### config.mk
export PLATFORM = ihp-sg13g2
export DESIGN_NAME = alu_result_buffer
export DESIGN_NICKNAME = d
export VERILOG_FILES = /design/src/rtl/alu_result_buffer.sv
export SDC_FILE = /design/constraint.sdc
export NUM_CORES = 1
export LEC_CHECK = 0
export ABC_CLOCK_PERIOD_IN_PS = 1650
export BUFFER_PORTS_ARGS = -buffer_cell sg13g2_buf_2
export CAP_MARGIN = 0
export CORE_ASPECT_RATIO = 2
export CORE_MARGIN = 20
export CORE_UTILIZATION = 50
export CTS_BUF_LIST = sg13g2_buf_8
export DETAILED_ROUTE_END_ITERATION = 6
export PLACE_DENSITY = 0.71
export SLEW_MARGIN = 25
export SYNTH_ARGS = -nofsm -noshare
export SYNTH_HDL_FRONTEND = slang
export SYNTH_SLANG_ARGS = --single-unit
### constraint.sdc
create_clock -name i_clk -period 1.65 [get_ports i_clk]
set_input_delay 0.165 -clock i_clk [delete_from_list [all_inputs] [get_ports i_clk]]
set_output_delay 0.165 -clock i_clk [all_outputs]
set_load 0.02 [all_outputs]
### src/rtl/alu_result_buffer.sv
// Purpose : FWFT result buffer between the 12-bit fixed-point ALU and a back-pressuring consumer.
// Latency : one cycle from an accepted push to o_valid/o_data; head data is combinational from the array.
// Backpr. : consumer stalls via i_ready; the ALU cannot be stalled, so pushes into a full buffer
//           (with no pop that cycle) are discarded and flagged on the sticky o_drop.
//
// Ports:
//   i_clk, i_rst_n           clock (rising edge), asynchronous active-low reset
//   i_valid/i_data/i_overflow ALU result push request
//   i_clear                  synchronous flush (pointers, count, drop flag, statistics)
//   i_ready                  consumer ready; pop = o_valid & i_ready
//   o_valid/o_data/o_overflow head entry
//   o_count, o_full, o_drop  occupancy, full flag, sticky discard flag
//   o_ovf_cnt                saturating count of accepted pushes with overflow set
//
// Optional feature macro: ALU_RESBUF_STATS_EN enables the o_ovf_cnt counter;
// when undefined o_ovf_cnt is tied to zero.

module alu_result_buffer #(
    parameter int  DEPTH  = 8,
    parameter int  DATA_W = 12,
    localparam int CW     = $clog2(DEPTH) + 1
) (
    input  logic              i_clk,
    input  logic              i_rst_n,
    input  logic              i_valid,
    input  logic [DATA_W-1:0] i_data,
    input  logic              i_overflow,
    input  logic              i_clear,
    input  logic              i_ready,
    output logic              o_valid,
    output logic [DATA_W-1:0] o_data,
    output logic              o_overflow,
    output logic [CW-1:0]     o_count,
    output logic              o_full,
    output logic              o_drop,
    output logic [7:0]        o_ovf_cnt
);

    localparam int AW = $clog2(DEPTH);

    // Each entry is {overflow, data}.
    logic [DATA_W:0] mem_q [DEPTH];

    logic [AW-1:0] wr_ptr_q, wr_ptr_d;
    logic [AW-1:0] rd_ptr_q, rd_ptr_d;
    logic [CW-1:0] count_q, count_d;
    logic          drop_q, drop_d;

    logic full;
    logic pop;
    logic push_acc;
    logic push_drop;

    assign full      = (count_q == CW'(DEPTH));
    assign o_valid   = (count_q != '0);
    assign pop       = o_valid & i_ready;
    // A full buffer still accepts a push when the head leaves in the same cycle.
    assign push_acc  = i_valid & (~full | pop);
    assign push_drop = i_valid & full & ~pop;

    always_comb begin
        wr_ptr_d = wr_ptr_q;
        rd_ptr_d = rd_ptr_q;
        count_d  = count_q;
        drop_d   = drop_q;
        if (i_clear) begin
            // Flush wins over any push or pop in the same cycle.
            wr_ptr_d = '0;
            rd_ptr_d = '0;
            count_d  = '0;
            drop_d   = 1'b0;
        end else begin
            if (push_acc) begin
                wr_ptr_d = wr_ptr_q + AW'(1);
            end
            if (pop) begin
                rd_ptr_d = rd_ptr_q + AW'(1);
            end
            unique case ({push_acc, pop})
                2'b10:   count_d = count_q + CW'(1);
                2'b01:   count_d = count_q - CW'(1);
                default: count_d = count_q;
            endcase
            if (push_drop) begin
                drop_d = 1'b1;
            end
        end
    end

    always_ff @(posedge i_clk or negedge i_rst_n) begin
        if (!i_rst_n) begin
            wr_ptr_q <= '0;
            rd_ptr_q <= '0;
            count_q  <= '0;
            drop_q   <= 1'b0;
        end else begin
            wr_ptr_q <= wr_ptr_d;
            rd_ptr_q <= rd_ptr_d;
            count_q  <= count_d;
            drop_q   <= drop_d;
        end
    end

    // Storage array is deliberately not reset or cleared; only the pointers define validity.
    always_ff @(posedge i_clk) begin
        if (push_acc && !i_clear) begin
            mem_q[wr_ptr_q] <= {i_overflow, i_data};
        end
    end

    assign o_data     = mem_q[rd_ptr_q][DATA_W-1:0];
    assign o_overflow = mem_q[rd_ptr_q][DATA_W];
    assign o_count    = count_q;
    assign o_full     = full;
    assign o_drop     = drop_q;

`ifdef ALU_RESBUF_STATS_EN
    logic [7:0] ovf_cnt_q, ovf_cnt_d;

    // Counts accepted pushes only; saturates rather than wrapping.
    always_comb begin
        ovf_cnt_d = ovf_cnt_q;
        if (i_clear) begin
            ovf_cnt_d = '0;
        end else if (push_acc && i_overflow && (ovf_cnt_q != 8'hFF)) begin
            ovf_cnt_d = ovf_cnt_q + 8'd1;
        end
    end

    always_ff @(posedge i_clk or negedge i_rst_n) begin
        if (!i_rst_n) begin
            ovf_cnt_q <= '0;
        end else begin
            ovf_cnt_q <= ovf_cnt_d;
        end
    end

    assign o_ovf_cnt = ovf_cnt_q;
`else
    assign o_ovf_cnt = '0;
`endif

endmodule

Yosys cells after proc, flatten, opt, wreduce, memory -nomap -nowiden
Memories as Yosys holds them, arrays and structs flattened.
Cells that the tools add are included.

cells by class
  reductions and logical operators = 7
  equality and inequality tests = 3
  $add $sub $neg = 4
  mux-type cells = 10
  bitwise gates (word level) = 7

operator list
  kind                                                                number
  3-bit two-way mux                                                   4
  4-bit case mux with 2 select lines                                  1
  3-bit by 1-bit adder with 3-bit output, second input constant       2
  2-bit nonzero test                                                  3
  4-bit by 1-bit adder with 4-bit output, second input constant       1
  1-bit AND                                                           4
  4-bit == test, second input constant                                1
  1-bit two-way mux                                                   4
  4-bit two-way mux                                                   1
  4-bit nonzero test                                                  1
  4-bit by 1-bit subtractor with 4-bit output, second input constant  1
  3-bit nonzero test                                                  1
  2-bit by 1-bit == test with 1-bit output, second input constant     1
  2-bit == test, second input constant                                1
  1-bit NOT                                                           2
  1-bit logical AND                                                   1
  1-bit zero test                                                     1
  1-bit bitwise OR                                                    1

storage, ports and cells
  memory bits (writable) = 104
  register bits = 11
  memories kept = 1
  logic and storage cells = 36

memory list
  name   depth  width  rd ports  clocked after memory_dff  wr ports  RTL line  source
  mem_q  8      13     1         0                         1         42        logic [DATA_W:0] mem_q [DEPTH];

Longest topological paths before layout
Gate-level depths: netlist (run 1).

  depth after elaboration = 7
  gate-level depth with buffers = 8
  gate-level depth less buffers = 4

Worst setup path after synthesis (run 1)
No wires, ideal clock.

  path type = register to register
  start = register count_q[1], in the netlist o_count[1]
  end = memory mem_q[5][10] in the netlist's numbering
  data required time = 1.528 ns
  stages on the path, launching flop included = 9
  path slack = 0.493 ns
  period minus slack after synthesis = 1.157 ns
  library setup time = 0.122 ns
  buffers on the path = 4
  data arrival time = 1.034 ns
  cell sequence = dfrbpq_1 > buf_8 > nor3_2 > nand3b_1 > buf_4 > and4_2 > buf_8 > buf_16 > mux2_1

between the ends
  longest elaborated chain between the ends = 7
  elaborated cells on any way between the ends = 9
  classes of those cells = eq/ne (1); mux (2); bitwise (4); reduce/logical (2)

ends and longest elaborated chain
  what                                                 RTL line  source
  start: declaration                                   46        logic [CW-1:0] count_q, count_d;
  start signal: assignment                             99        count_q <= count_d;
  4-bit nonzero test or 4-bit == test (tied branches)  55, 54
  1-bit AND or 1-bit NOT (tied branches)               56, 58
  1-bit bitwise OR (*)                                 58        assign push_acc = i_valid & (~full | pop);
  1-bit AND (*)                                        58
  1-bit logical AND (*)                                106       if (push_acc && !i_clear) begin
  1-bit two-way mux (*)                                106
  1-bit two-way mux (implied by the code) (*)          107       mem_q[wr_ptr_q] <= {i_overflow, i_data};
  end: declaration                                     42

Every way passes the cells marked *; elsewhere a longest branch is shown, timed or not.

Worst setup path after layout (run 1)
  start = register rd_ptr_q[2]
  end = output port o_data[11]

between the ends
  longest elaborated chain between the ends = 1

ends and longest elaborated chain
  what                      RTL line  source
  start: declaration        45        logic [AW-1:0] rd_ptr_q, rd_ptr_d;
  start signal: assignment  98        rd_ptr_q <= rd_ptr_d;
  memory 8 x 13 bit         n/a
  end: declaration          31        output logic [DATA_W-1:0] o_data,

No other way between the ends.

==> results.sh, run 1 <==
export IMPL_status="finished with violations"
export IMPL_violations="fanout limit"
export IMPL_final_nets=582
export IMPL_grt_pass1_vias=3715
export IMPL_drv_fanout=1
export IMPL_grt_pass1_wl_mm=26.10
export IMPL_n_fill_cell=951
export IMPL_yosysWarnings=1
export IMPL_fin_tns_setup_ns=0
export IMPL_ios=46
export IMPL_cts_buffer_depth=3
export IMPL_core_area_um2=19810
export IMPL_track_usage_pct=7.060
export IMPL_fin_skew_ns=0.006678
export IMPL_diodes=0
export IMPL_clock_sinks=115
export IMPL_intPower_mw=7.003
export IMPL_p_sw_mw=1.456
export IMPL_htree_levels=5
export IMPL_metal2_length_mm=9.733
export IMPL_fin_crit_sh_pct=95.25
export IMPL_crit_path_end_kind="output port"
export IMPL_gr_total_overflow=0
export IMPL_wl_metal4_um=87
export IMPL_ir_drop_uv=18270
export IMPL_grt_max_degree=17
export IMPL_comb_power_share_pct=9.2
export IMPL_mostFrequentLayoutCells="mux2_1 (119), dfrbpq_1 (115), tiehi (104)"
export IMPL_antenna_found_initial=0
export IMPL_syn_avg_cell_area_um2=26.45
export IMPL_finalMaxSlewViolations=0
export IMPL_endpoint="o_data[11]"
export IMPL_r2r_slack_ns=0.21
export IMPL_relSlewSlack_pct=80.22
export IMPL_worstHoldPathType="input port to flip-flop"
export IMPL_path_clk_slew_ns=0.02
export IMPL_yosys_cell_types_count=37
export IMPL_p_clk_share_pct=37.7
export IMPL_ant_nets=0
export IMPL_vias=3337
export IMPL_power_density_nw_per_um2=692.4
export IMPL_rsz0062_at_grt="no"
export IMPL_setup_ws_ns=0.07838
export IMPL_r2r_start="o_count[1]$_DFFE_PN0P_"
export IMPL_startpoint="rd_ptr_q[2]$_DFFE_PN0P_"
export IMPL_cts_resized=0
export IMPL_drt_total_wl_mm=16.72
export IMPL_switching_share_pct=17.21
export IMPL_cts_tree="done"
export IMPL_crit_type="flip-flop to output port"
export IMPL_mostFrequentLayoutCell="mux2_1"
export IMPL_std_cell_rows=52
export IMPL_dp_hpwl_mm=12.11
export IMPL_stdcell_area_um2=12220
export IMPL_startpoint_type="flip-flop"
export IMPL_dpl_cell_area_um2=10990
export IMPL_die_width_um=141.1
export IMPL_yosysSeqAreaShare_pct=55.17
export IMPL_area_growth_synth_to_final_pct=19.63
export IMPL_io_buffers=37
export IMPL_numCtsBuffers=49
export IMPL_first_iter_violations=143
export IMPL_gp_congestion=0.5105
export IMPL_drt_first_pass_iters=4
export IMPL_drc=0
export IMPL_power_leakage_nw=563.9
export IMPL_setup_viol=0
export IMPL_place_ws_ns=0.1852
export IMPL_hold_violations=0
export IMPL_r2r_end="mem_q[6][1]$_DFFE_PP_"
export IMPL_worst_pin_slew_ns=0.4960
export IMPL_critPathMaxFanout=6
export IMPL_floorplan_initialDensity_pct=51.54
export IMPL_wl_per_cell_um=29.08
export IMPL_clk_root_buffer_cell="buf_8"
export IMPL_cap_violations=0
export IMPL_wl_metal3_mm=6.898
export IMPL_period_minus_slack_ns=1.572
export IMPL_cp_arrival_ns=1.41
export IMPL_timing_fmax_mhz=636.3
export IMPL_worstPathRequired_ns=1.48
export IMPL_post_cts_setup_buffers=0
export IMPL_pwr_share_seq_pct=53.1
export IMPL_insertion_delay_ns=0.30
export IMPL_dieArea_um2=34150
export IMPL_nWellTaps=0
export IMPL_ys_ff_latch=115
export IMPL_die_h_um=242.1
export IMPL_syn_instance_count=386
export IMPL_drive_gt1_share_pct=18.61
export IMPL_reg2regPathDepth=7
export IMPL_ctsHoldBuffers=0
export IMPL_synthesis_area_um2=10210
export IMPL_total_power_mw=8.459
export IMPL_avgViaCountPerCell=5.803
[worst min-delay path by stage]
stage                             startpoint                     end  slack, ns  cells after the start
after floorplan                      i_rst_n  o_count[0]$_DFFE_PN0P_       0.26                      0
after global placement    o_drop$_DFFE_PN0P_      o_drop$_DFFE_PN0P_       0.28                      2
after detailed placement  o_drop$_DFFE_PN0P_      o_drop$_DFFE_PN0P_       0.30                      2
after CTS                            i_valid      o_drop$_DFFE_PN0P_       0.08                      3
after global routing                 i_valid      o_drop$_DFFE_PN0P_       0.09                      3
final                                i_valid      o_drop$_DFFE_PN0P_        0.1                      3
[critical path: stages, from the launching register on]
cell	delay, ns
dfrbpq_1	0.25
buf_1	0.31
mux4_1	0.32
mux2_1	0.12
buf_2	0.10
[registers in the layout, summed over array words and instances (netlist names)]
name / cells
o_drop: 1
mem_q: 104
rd_ptr_q: 3
wr_ptr_q: 3
o_count: 4
[synth_stat cells]
| cell type | number | area [um^2] |
|---|---|---|
| nor2_2 | 1 | 10.89 |
| buf_1 | 28 | 203.2 |
| nor3_1 | 2 | 18.14 |
| a21oi_1 | 4 | 36.29 |
| nand2_1 | 3 | 21.77 |
| mux4_1 | 26 | 990.7 |
| and2_1 | 2 | 18.14 |
| nand2b_1 | 3 | 27.22 |
| a22oi_1 | 1 | 10.85 |
| and4_2 | 2 | 32.66 |
| nor2_1 | 11 | 79.83 |
| nor4_1 | 1 | 10.89 |
| nor2b_1 | 2 | 18.14 |
| nor3_2 | 1 | 16.33 |
| or2_1 | 1 | 9.072 |
| buf_16 | 1 | 45.36 |
| or4_2 | 1 | 16.33 |
| dfrbpq_1 | 115 | 5634 |
| buf_8 | 12 | 283.0 |
| or4_1 | 1 | 14.52 |
| buf_2 | 4 | 36.29 |
| tielo | 1 | 7.258 |
| nand2b_2 | 1 | 14.52 |
| inv_1 | 5 | 27.22 |
| nand3b_1 | 2 | 25.40 |
| buf_4 | 10 | 145.2 |
| and4_1 | 2 | 29.03 |
| o21ai_1 | 3 | 27.22 |
| mux2_2 | 1 | 19.96 |
| xor2_1 | 4 | 58.06 |
| or3_1 | 1 | 12.70 |
| tiehi | 1 | 7.258 |
| a221oi_1 | 1 | 14.52 |
| mux2_1 | 119 | 2159 |
| a21o_1 | 2 | 25.40 |
| nand4_1 | 3 | 32.66 |
| nand3_1 | 8 | 72.58 |
[metrics by stage]
| stage | hold slack, ns | util (%) | std cells |
|---|---|---|---|
| finish | 0.09657 | 61.66 | 575 |
| global route | 0.09213 | 61.66 | 575 |
| CTS | 0.08046 | 61.66 | 575 |
| detailed placement | 0.2963 | 55.47 | 513 |
| global placement | 0.2812 | 55.47 | 513 |
| floorplan | 0.2620 | - | 496 |
[power by group through the flow]
stage	sequential, mW	combinational, mW	clock (mW)
2_1_floorplan	4.45	0.633	0
3_3_place_gp	4.51	0.769	0
3_5_place_dp	4.52	0.779	0
4_1_cts	4.50	0.787	3.21
5_1_grt	4.53	0.855	3.35
6_report	4.49	0.781	3.19
[cells by family (layout without fill, tap and decap cells)]
family	after synthesis	count (layout)	share of synthesized area, %
AO/OA/AOI/OAI	11	11	1.119
XOR/XNOR	4	4	0.5686
buffers and inverters	60	139	7.249
flip-flops	115	115	55.17
multiplexers	146	146	31.04
other	2	112	0.1421
AND/OR/NAND/NOR	48	48	4.709
[metal layers]
layer   up-vias  share of wire [%]  GRT usage, %
Metal2     1552                 58         18.76
Metal3       24                 41         10.46
Metal4        0               0.52             0
Metal1     1761                  -             -
Metal5        -                  0             0
[layout make-up]
| type | count | area (um^2) | area share [%] |
|---|---|---|---|
| clock inverter | 13 | 70.76 | 0.5792 |
| clock buffer | 49 | 1156 | 9.461 |
| sequential | 115 | 5634 | 46.12 |
| multi-input combinational | 209 | 3823 | 31.29 |
| timing repair buffer | 72 | 693.1 | 5.674 |
| inverter | 5 | 27.22 | 0.2228 |
| tie | 112 | 812.9 | 6.654 |
(Power assumes the default switching activity.)
==> run 2, diff against run 1 <==
- CORE_UTILIZATION: 50 -> 61
- PLACE_DENSITY: 0.71 -> 0.84
==> results.sh, run 2 (synthesis results as in run 1) <==
export IMPL_status="finished with violations"
export IMPL_violations="fanout limit"
export IMPL_grt_pass1_vias=3684
export IMPL_die_h_um=223.0
export IMPL_finalMaxSlewViolations=0
export IMPL_worstPathCellList="buf_8 -> buf_2 -> mux4_1 -> mux2_1 -> buf_2"
export IMPL_path_clk_slew_ns=0.02
export IMPL_whs_ns=0.09112
export IMPL_cts_tree="done"
export IMPL_rsz0062_at_grt="no"
export IMPL_dieArea_um2=29320
export IMPL_power_leakage_nw=348.2
export IMPL_crit_path_end_kind="output port"
export IMPL_std_cell_rows=47
export IMPL_crit_type="flip-flop to output port"
export IMPL_setup_viol=0
export IMPL_n_fill_cell=608
export IMPL_hold_violations=0
export IMPL_slowest_stage="dfrbpq_1"
export IMPL_gp_congestion=0.5254
export IMPL_critical_path_max_stage_delay_ns=0.34
export IMPL_drt_total_wl_mm=17.30
export IMPL_largest_register_ffs=104
export IMPL_io_buffers=37
export IMPL_post_cts_setup_buffers=0
export IMPL_first_iter_violations=114
export IMPL_top_register="mem_q"
export IMPL_antenna_found_initial=0
export IMPL_grt_max_degree=17
export IMPL_cpMostUsedCell="buf_2"
export IMPL_cts_resized=0
export IMPL_core_area_um2=16200
export IMPL_critPathBufInv=3
export IMPL_track_usage_pct=8.498
export IMPL_nWellTaps=0
export IMPL_gr_total_overflow=0
export IMPL_mostFrequentLayoutCells="mux2_1 (119), dfrbpq_1 (115), tiehi (104)"
export IMPL_ios=46
export IMPL_clk_root_buffer_cell="buf_8"
export IMPL_fin_skew_ns=0.006029
export IMPL_ant_nets=0
export IMPL_period_minus_slack_ns=1.532
export IMPL_worstPathRequired_ns=1.48
export IMPL_diodes=0
export IMPL_worst_pin_slew_ns=0.5502
export IMPL_floorplan_initialDensity_pct=63.02
export IMPL_vias=3484
export IMPL_crit_family="buffers and inverters"
export IMPL_htree_levels=5
export IMPL_drv_fanout=1
export IMPL_cts_buffer_depth=3
export IMPL_startpoint_type="flip-flop"
export IMPL_cp_arrival_ns=1.37
export IMPL_dp_hpwl_mm=12.37
export IMPL_wl_per_cell_um=30.08
export IMPL_mostFrequentLayoutCell="mux2_1"
export IMPL_clock_sinks=115
export IMPL_cap_violations=0
export IMPL_drt_first_pass_iters=4
export IMPL_final_nets=582
export IMPL_die_width_um=131.5
export IMPL_fin_crit_sh_pct=92.85
export IMPL_insertion_delay_ns=0.30
export IMPL_relSlewSlack_pct=78.06
export IMPL_critPathMaxFanout=8
export IMPL_grt_pass1_wl_mm=26.88
export IMPL_ir_drop_uv=5739
export IMPL_drive_gt1_share_pct=18.78
export IMPL_numCtsBuffers=49
export IMPL_worstHoldPathType="input port to asynchronous set/reset pin"
export IMPL_timing_fmax_mhz=652.7
export IMPL_drc=0
export IMPL_ctsHoldBuffers=0
export IMPL_area_growth_synth_to_final_pct=20.01
export IMPL_power_density_nw_per_um2=694.2
export IMPL_avgViaCountPerCell=6.059
export IMPL_fin_tns_setup_ns=0
-- run 2: cell count changes in the layout (fill, tap and decap cells not counted) --
cell,delta
buf_1,-1
buf_2,-4
buf_4,+4
buf_8,+1
-- run 2: metrics by stage --
step | setup slack, ns | util [%] | cell area, um^2 | cells | power [mW]
global route | 0.02937 | 75.63 | 12250 | 575 | 8.760
finish | 0.1180 | 75.63 | 12250 | 575 | 8.508
floorplan | 0.4935 | - | 11010 | 496 | 5.086
global placement | 0.1507 | 68.06 | 11030 | 513 | 5.277
CTS | 0.08761 | 75.63 | 12250 | 575 | 8.515
detailed placement | 0.1575 | 68.06 | 11030 | 513 | 5.318
-- run 2: final timing paths --
check / slack [ns] / startpoint / endpoint / depth (start not counted)
worst max register to register: 0.17 / o_count[2]$_DFFE_PN0P_ / mem_q[4][10]$_DFFE_PP_ / 5
worst min-delay path: 0.09 / i_rst_n / rd_ptr_q[1]$_DFFE_PN0P_ / 1
max in group asynchronous: 1.32 / i_rst_n / wr_ptr_q[0]$_DFFE_PN0P_ / 2
worst min register to register: 0.29 / o_drop$_DFFE_PN0P_ / o_drop$_DFFE_PN0P_ / 2
worst max-delay path: 0.12 / rd_ptr_q[0]$_DFFE_PN0P_ / o_data[9] / 5
min in group i_clk: 0.12 / i_data[3] / mem_q[6][3]$_DFFE_PP_ / 2
-- run 2: final cells by class --
type,count,area [um^2],area share (%)
Tie cell,112,812.9,6.633
Clock inverter,13,70.76,0.5774
Timing Repair Buffer,72,731.2,5.967
Clock buffer,49,1156,9.431
Sequential cell,115,5634,45.97
Multi-Input combinational cell,209,3823,31.20
Inverter,5,27.22,0.2221
-- run 2: metal layers --
layer / track usage (%) / up-vias / wire length, um
Metal2: 24.79 / 1666 / 10530
Metal4: 0.04919 / 0 / 212
Metal1: - / 1764 / -
Metal5: 0 / - / 0
Metal3: 11.11 / 54 / 6554
-- run 2: power by group --
group	switching, mW	total, mW	internal, mW
Sequential	0.165	4.50	4.34
Clock	1.02	3.21	2.19
Combinational	0.315	0.797	0.481
==> run 3, diff against run 2 <==
- CELL_PAD_IN_SITES_DETAIL_PLACEMENT: unset -> 0
- CELL_PAD_IN_SITES_GLOBAL_PLACEMENT: unset -> 1
- CORE_UTILIZATION: 61 -> 57
- PLACE_DENSITY: 0.84 -> unset
- PLACE_DENSITY_LB_ADDON: unset -> 0.1
==> results.sh, run 3 (synthesis results as in run 1) <==
export IMPL_grt_pass1_vias=3569
export IMPL_metal4_usage_pct=0
export IMPL_cts_tree="done"
export IMPL_mostFrequentLayoutCell="mux2_1"
export IMPL_status="finished with violations"
export IMPL_clk_root_buffer_cell="buf_8"
export IMPL_gr_total_overflow=0
export IMPL_ant_nets=0
export IMPL_floorplan_initialDensity_pct=58.60
export IMPL_die_h_um=229.3
export IMPL_post_cts_setup_buffers=0
export IMPL_place_inst=514
export IMPL_io_buffers=37
export IMPL_dp_hpwl_mm=12.54
export IMPL_timing_fmax_mhz=652.8
export IMPL_crit_type="flip-flop to output port"
export IMPL_top_usage_layer="Metal2"
export IMPL_fin_skew_ns=0.008643
export IMPL_power_density_nw_per_um2=691.3
export IMPL_numCtsBuffers=49
export IMPL_reg2regPathDepth=5
export IMPL_finalMaxSlewViolations=0
export IMPL_worstPathRequired_ns=1.48
export IMPL_ios=46
export IMPL_dieArea_um2=30870
export IMPL_mostFrequentLayoutCells="mux2_1 (119), dfrbpq_1 (114), tiehi (104)"
export IMPL_avgViaCountPerCell=5.660
export IMPL_period_minus_slack_ns=1.532
export IMPL_setup_viol=0
export IMPL_drc=0
export IMPL_fin_crit_sh_pct=92.84
export IMPL_nWellTaps=0
export IMPL_std_cell_rows=49
export IMPL_clock_sinks=115
export IMPL_metal3_usage_pct=10.97
export IMPL_antenna_found_initial=0
export IMPL_violations="fanout limit"
export IMPL_drt_total_wl_mm=17.07
export IMPL_drv_fanout=1
export IMPL_worstHoldPathType="input port to asynchronous set/reset pin"
export IMPL_critPathMaxFanout=7
export IMPL_r2r_slack_ns=0.16
export IMPL_vias=3260
export IMPL_die_width_um=134.6
export IMPL_drive_gt1_share_pct=18.75
export IMPL_use_metal2_pct=22.07
export IMPL_regArea_um2=5636
export IMPL_relSlewSlack_pct=75.52
export IMPL_insertion_delay_ns=0.30
export IMPL_largest_register_ffs=104
export IMPL_track_usage_pct=7.925
export IMPL_path_clk_slew_ns=0.02
export IMPL_multi_input_area_um2=3823
export IMPL_drt_first_pass_iters=4
export IMPL_gp_congestion=0.5099
export IMPL_total_power_mw=8.453
export IMPL_rsz0062_at_grt="no"
export IMPL_top_register="mem_q"
export IMPL_crit_path_end_kind="output port"
export IMPL_worst_pin_slew_ns=0.6139
export IMPL_diodes=0
export IMPL_htree_levels=5
export IMPL_grt_pass1_wl_mm=25.80
export IMPL_wl_per_cell_um=29.64
export IMPL_cts_buffer_depth=3
export IMPL_hold_violations=0
export IMPL_final_nets=583
export IMPL_fin_cells=576
export IMPL_grt_max_degree=17
export IMPL_cap_violations=0
export IMPL_cp_arrival_ns=1.37
export IMPL_first_iter_violations=186
export IMPL_startpoint_type="flip-flop"
export IMPL_area_growth_synth_to_final_pct=19.74
export IMPL_power_leakage_nw=415.7
export IMPL_core_area_um2=17430
export IMPL_ir_drop_uv=6056
export IMPL_n_fill_cell=745
export IMPL_fin_tns_setup_ns=0
[run 3: cell types whose count changed in the layout (fill, tap and decap cells not counted), sizes merged]
cell and change:
buf +1
[run 3: where the power goes]
part / switching [mW] / total, mW / internal [mW]
logic: 0.311 / 0.786 / 0.475
registers: 0.157 / 4.50 / 4.34
clock network: 0.983 / 3.17 / 2.19
[run 3: final timing paths]
path                                    startpoint                       to
max in group asynchronous                  i_rst_n   o_count[1]$_DFFE_PN0P_
min                                        i_rst_n  rd_ptr_q[2]$_DFFE_PN0P_
max                        rd_ptr_q[2]$_DFFE_PN0P_                o_data[9]
min reg2reg                     o_drop$_DFFE_PN0P_       o_drop$_DFFE_PN0P_
max reg2reg                 o_count[2]$_DFFE_PN0P_   mem_q[4][12]$_DFFE_PP_
min in group i_clk                      i_data[10]   mem_q[1][10]$_DFFE_PP_
[run 3: repair_timing]
item	4_1_cts	5_1_grt
setup endpoints to repair	0	1
gates resized for setup	0	1
hold buffers	0	0
[run 3: per-stage QoR]
step	utilization, %	setup WS (ns)	hold slack [ns]	area [um^2]
detailed placement	63.12	0.1525	0.2926	11000
global route	70.17	0.004023	0.07113	12230
floorplan	-	0.4935	0.2620	11010
CTS	70.16	0.04546	0.07154	12230
global placement	63.12	0.2486	0.2804	11000
finish	70.17	0.1182	0.09149	12230
[run 3: layout make-up]
class / instances / area share [%]
clock buffers: 49 / 9.452
flip-flops and latches: 115 / 46.09
clock inverters: 13 / 0.5787
multi-input cells: 209 / 31.27
tie cells: 112 / 6.648
inverters: 5 / 0.2226
repair buffers: 73 / 5.743
[run 3: critical path: stages (launching register included)]
cell	delay (ns)
dfrbpq_1	0.34
buf_4	0.24
mux4_1	0.27
mux2_1	0.12
buf_2	0.10
[run 3: per-layer routing]
layer	share of wire (%)	routed length (um)	vias up
Metal5	0	0	-
Metal4	1.4	231	0
Metal3	39	6584	30
Metal2	60	10260	1465
Metal1	-	-	1765
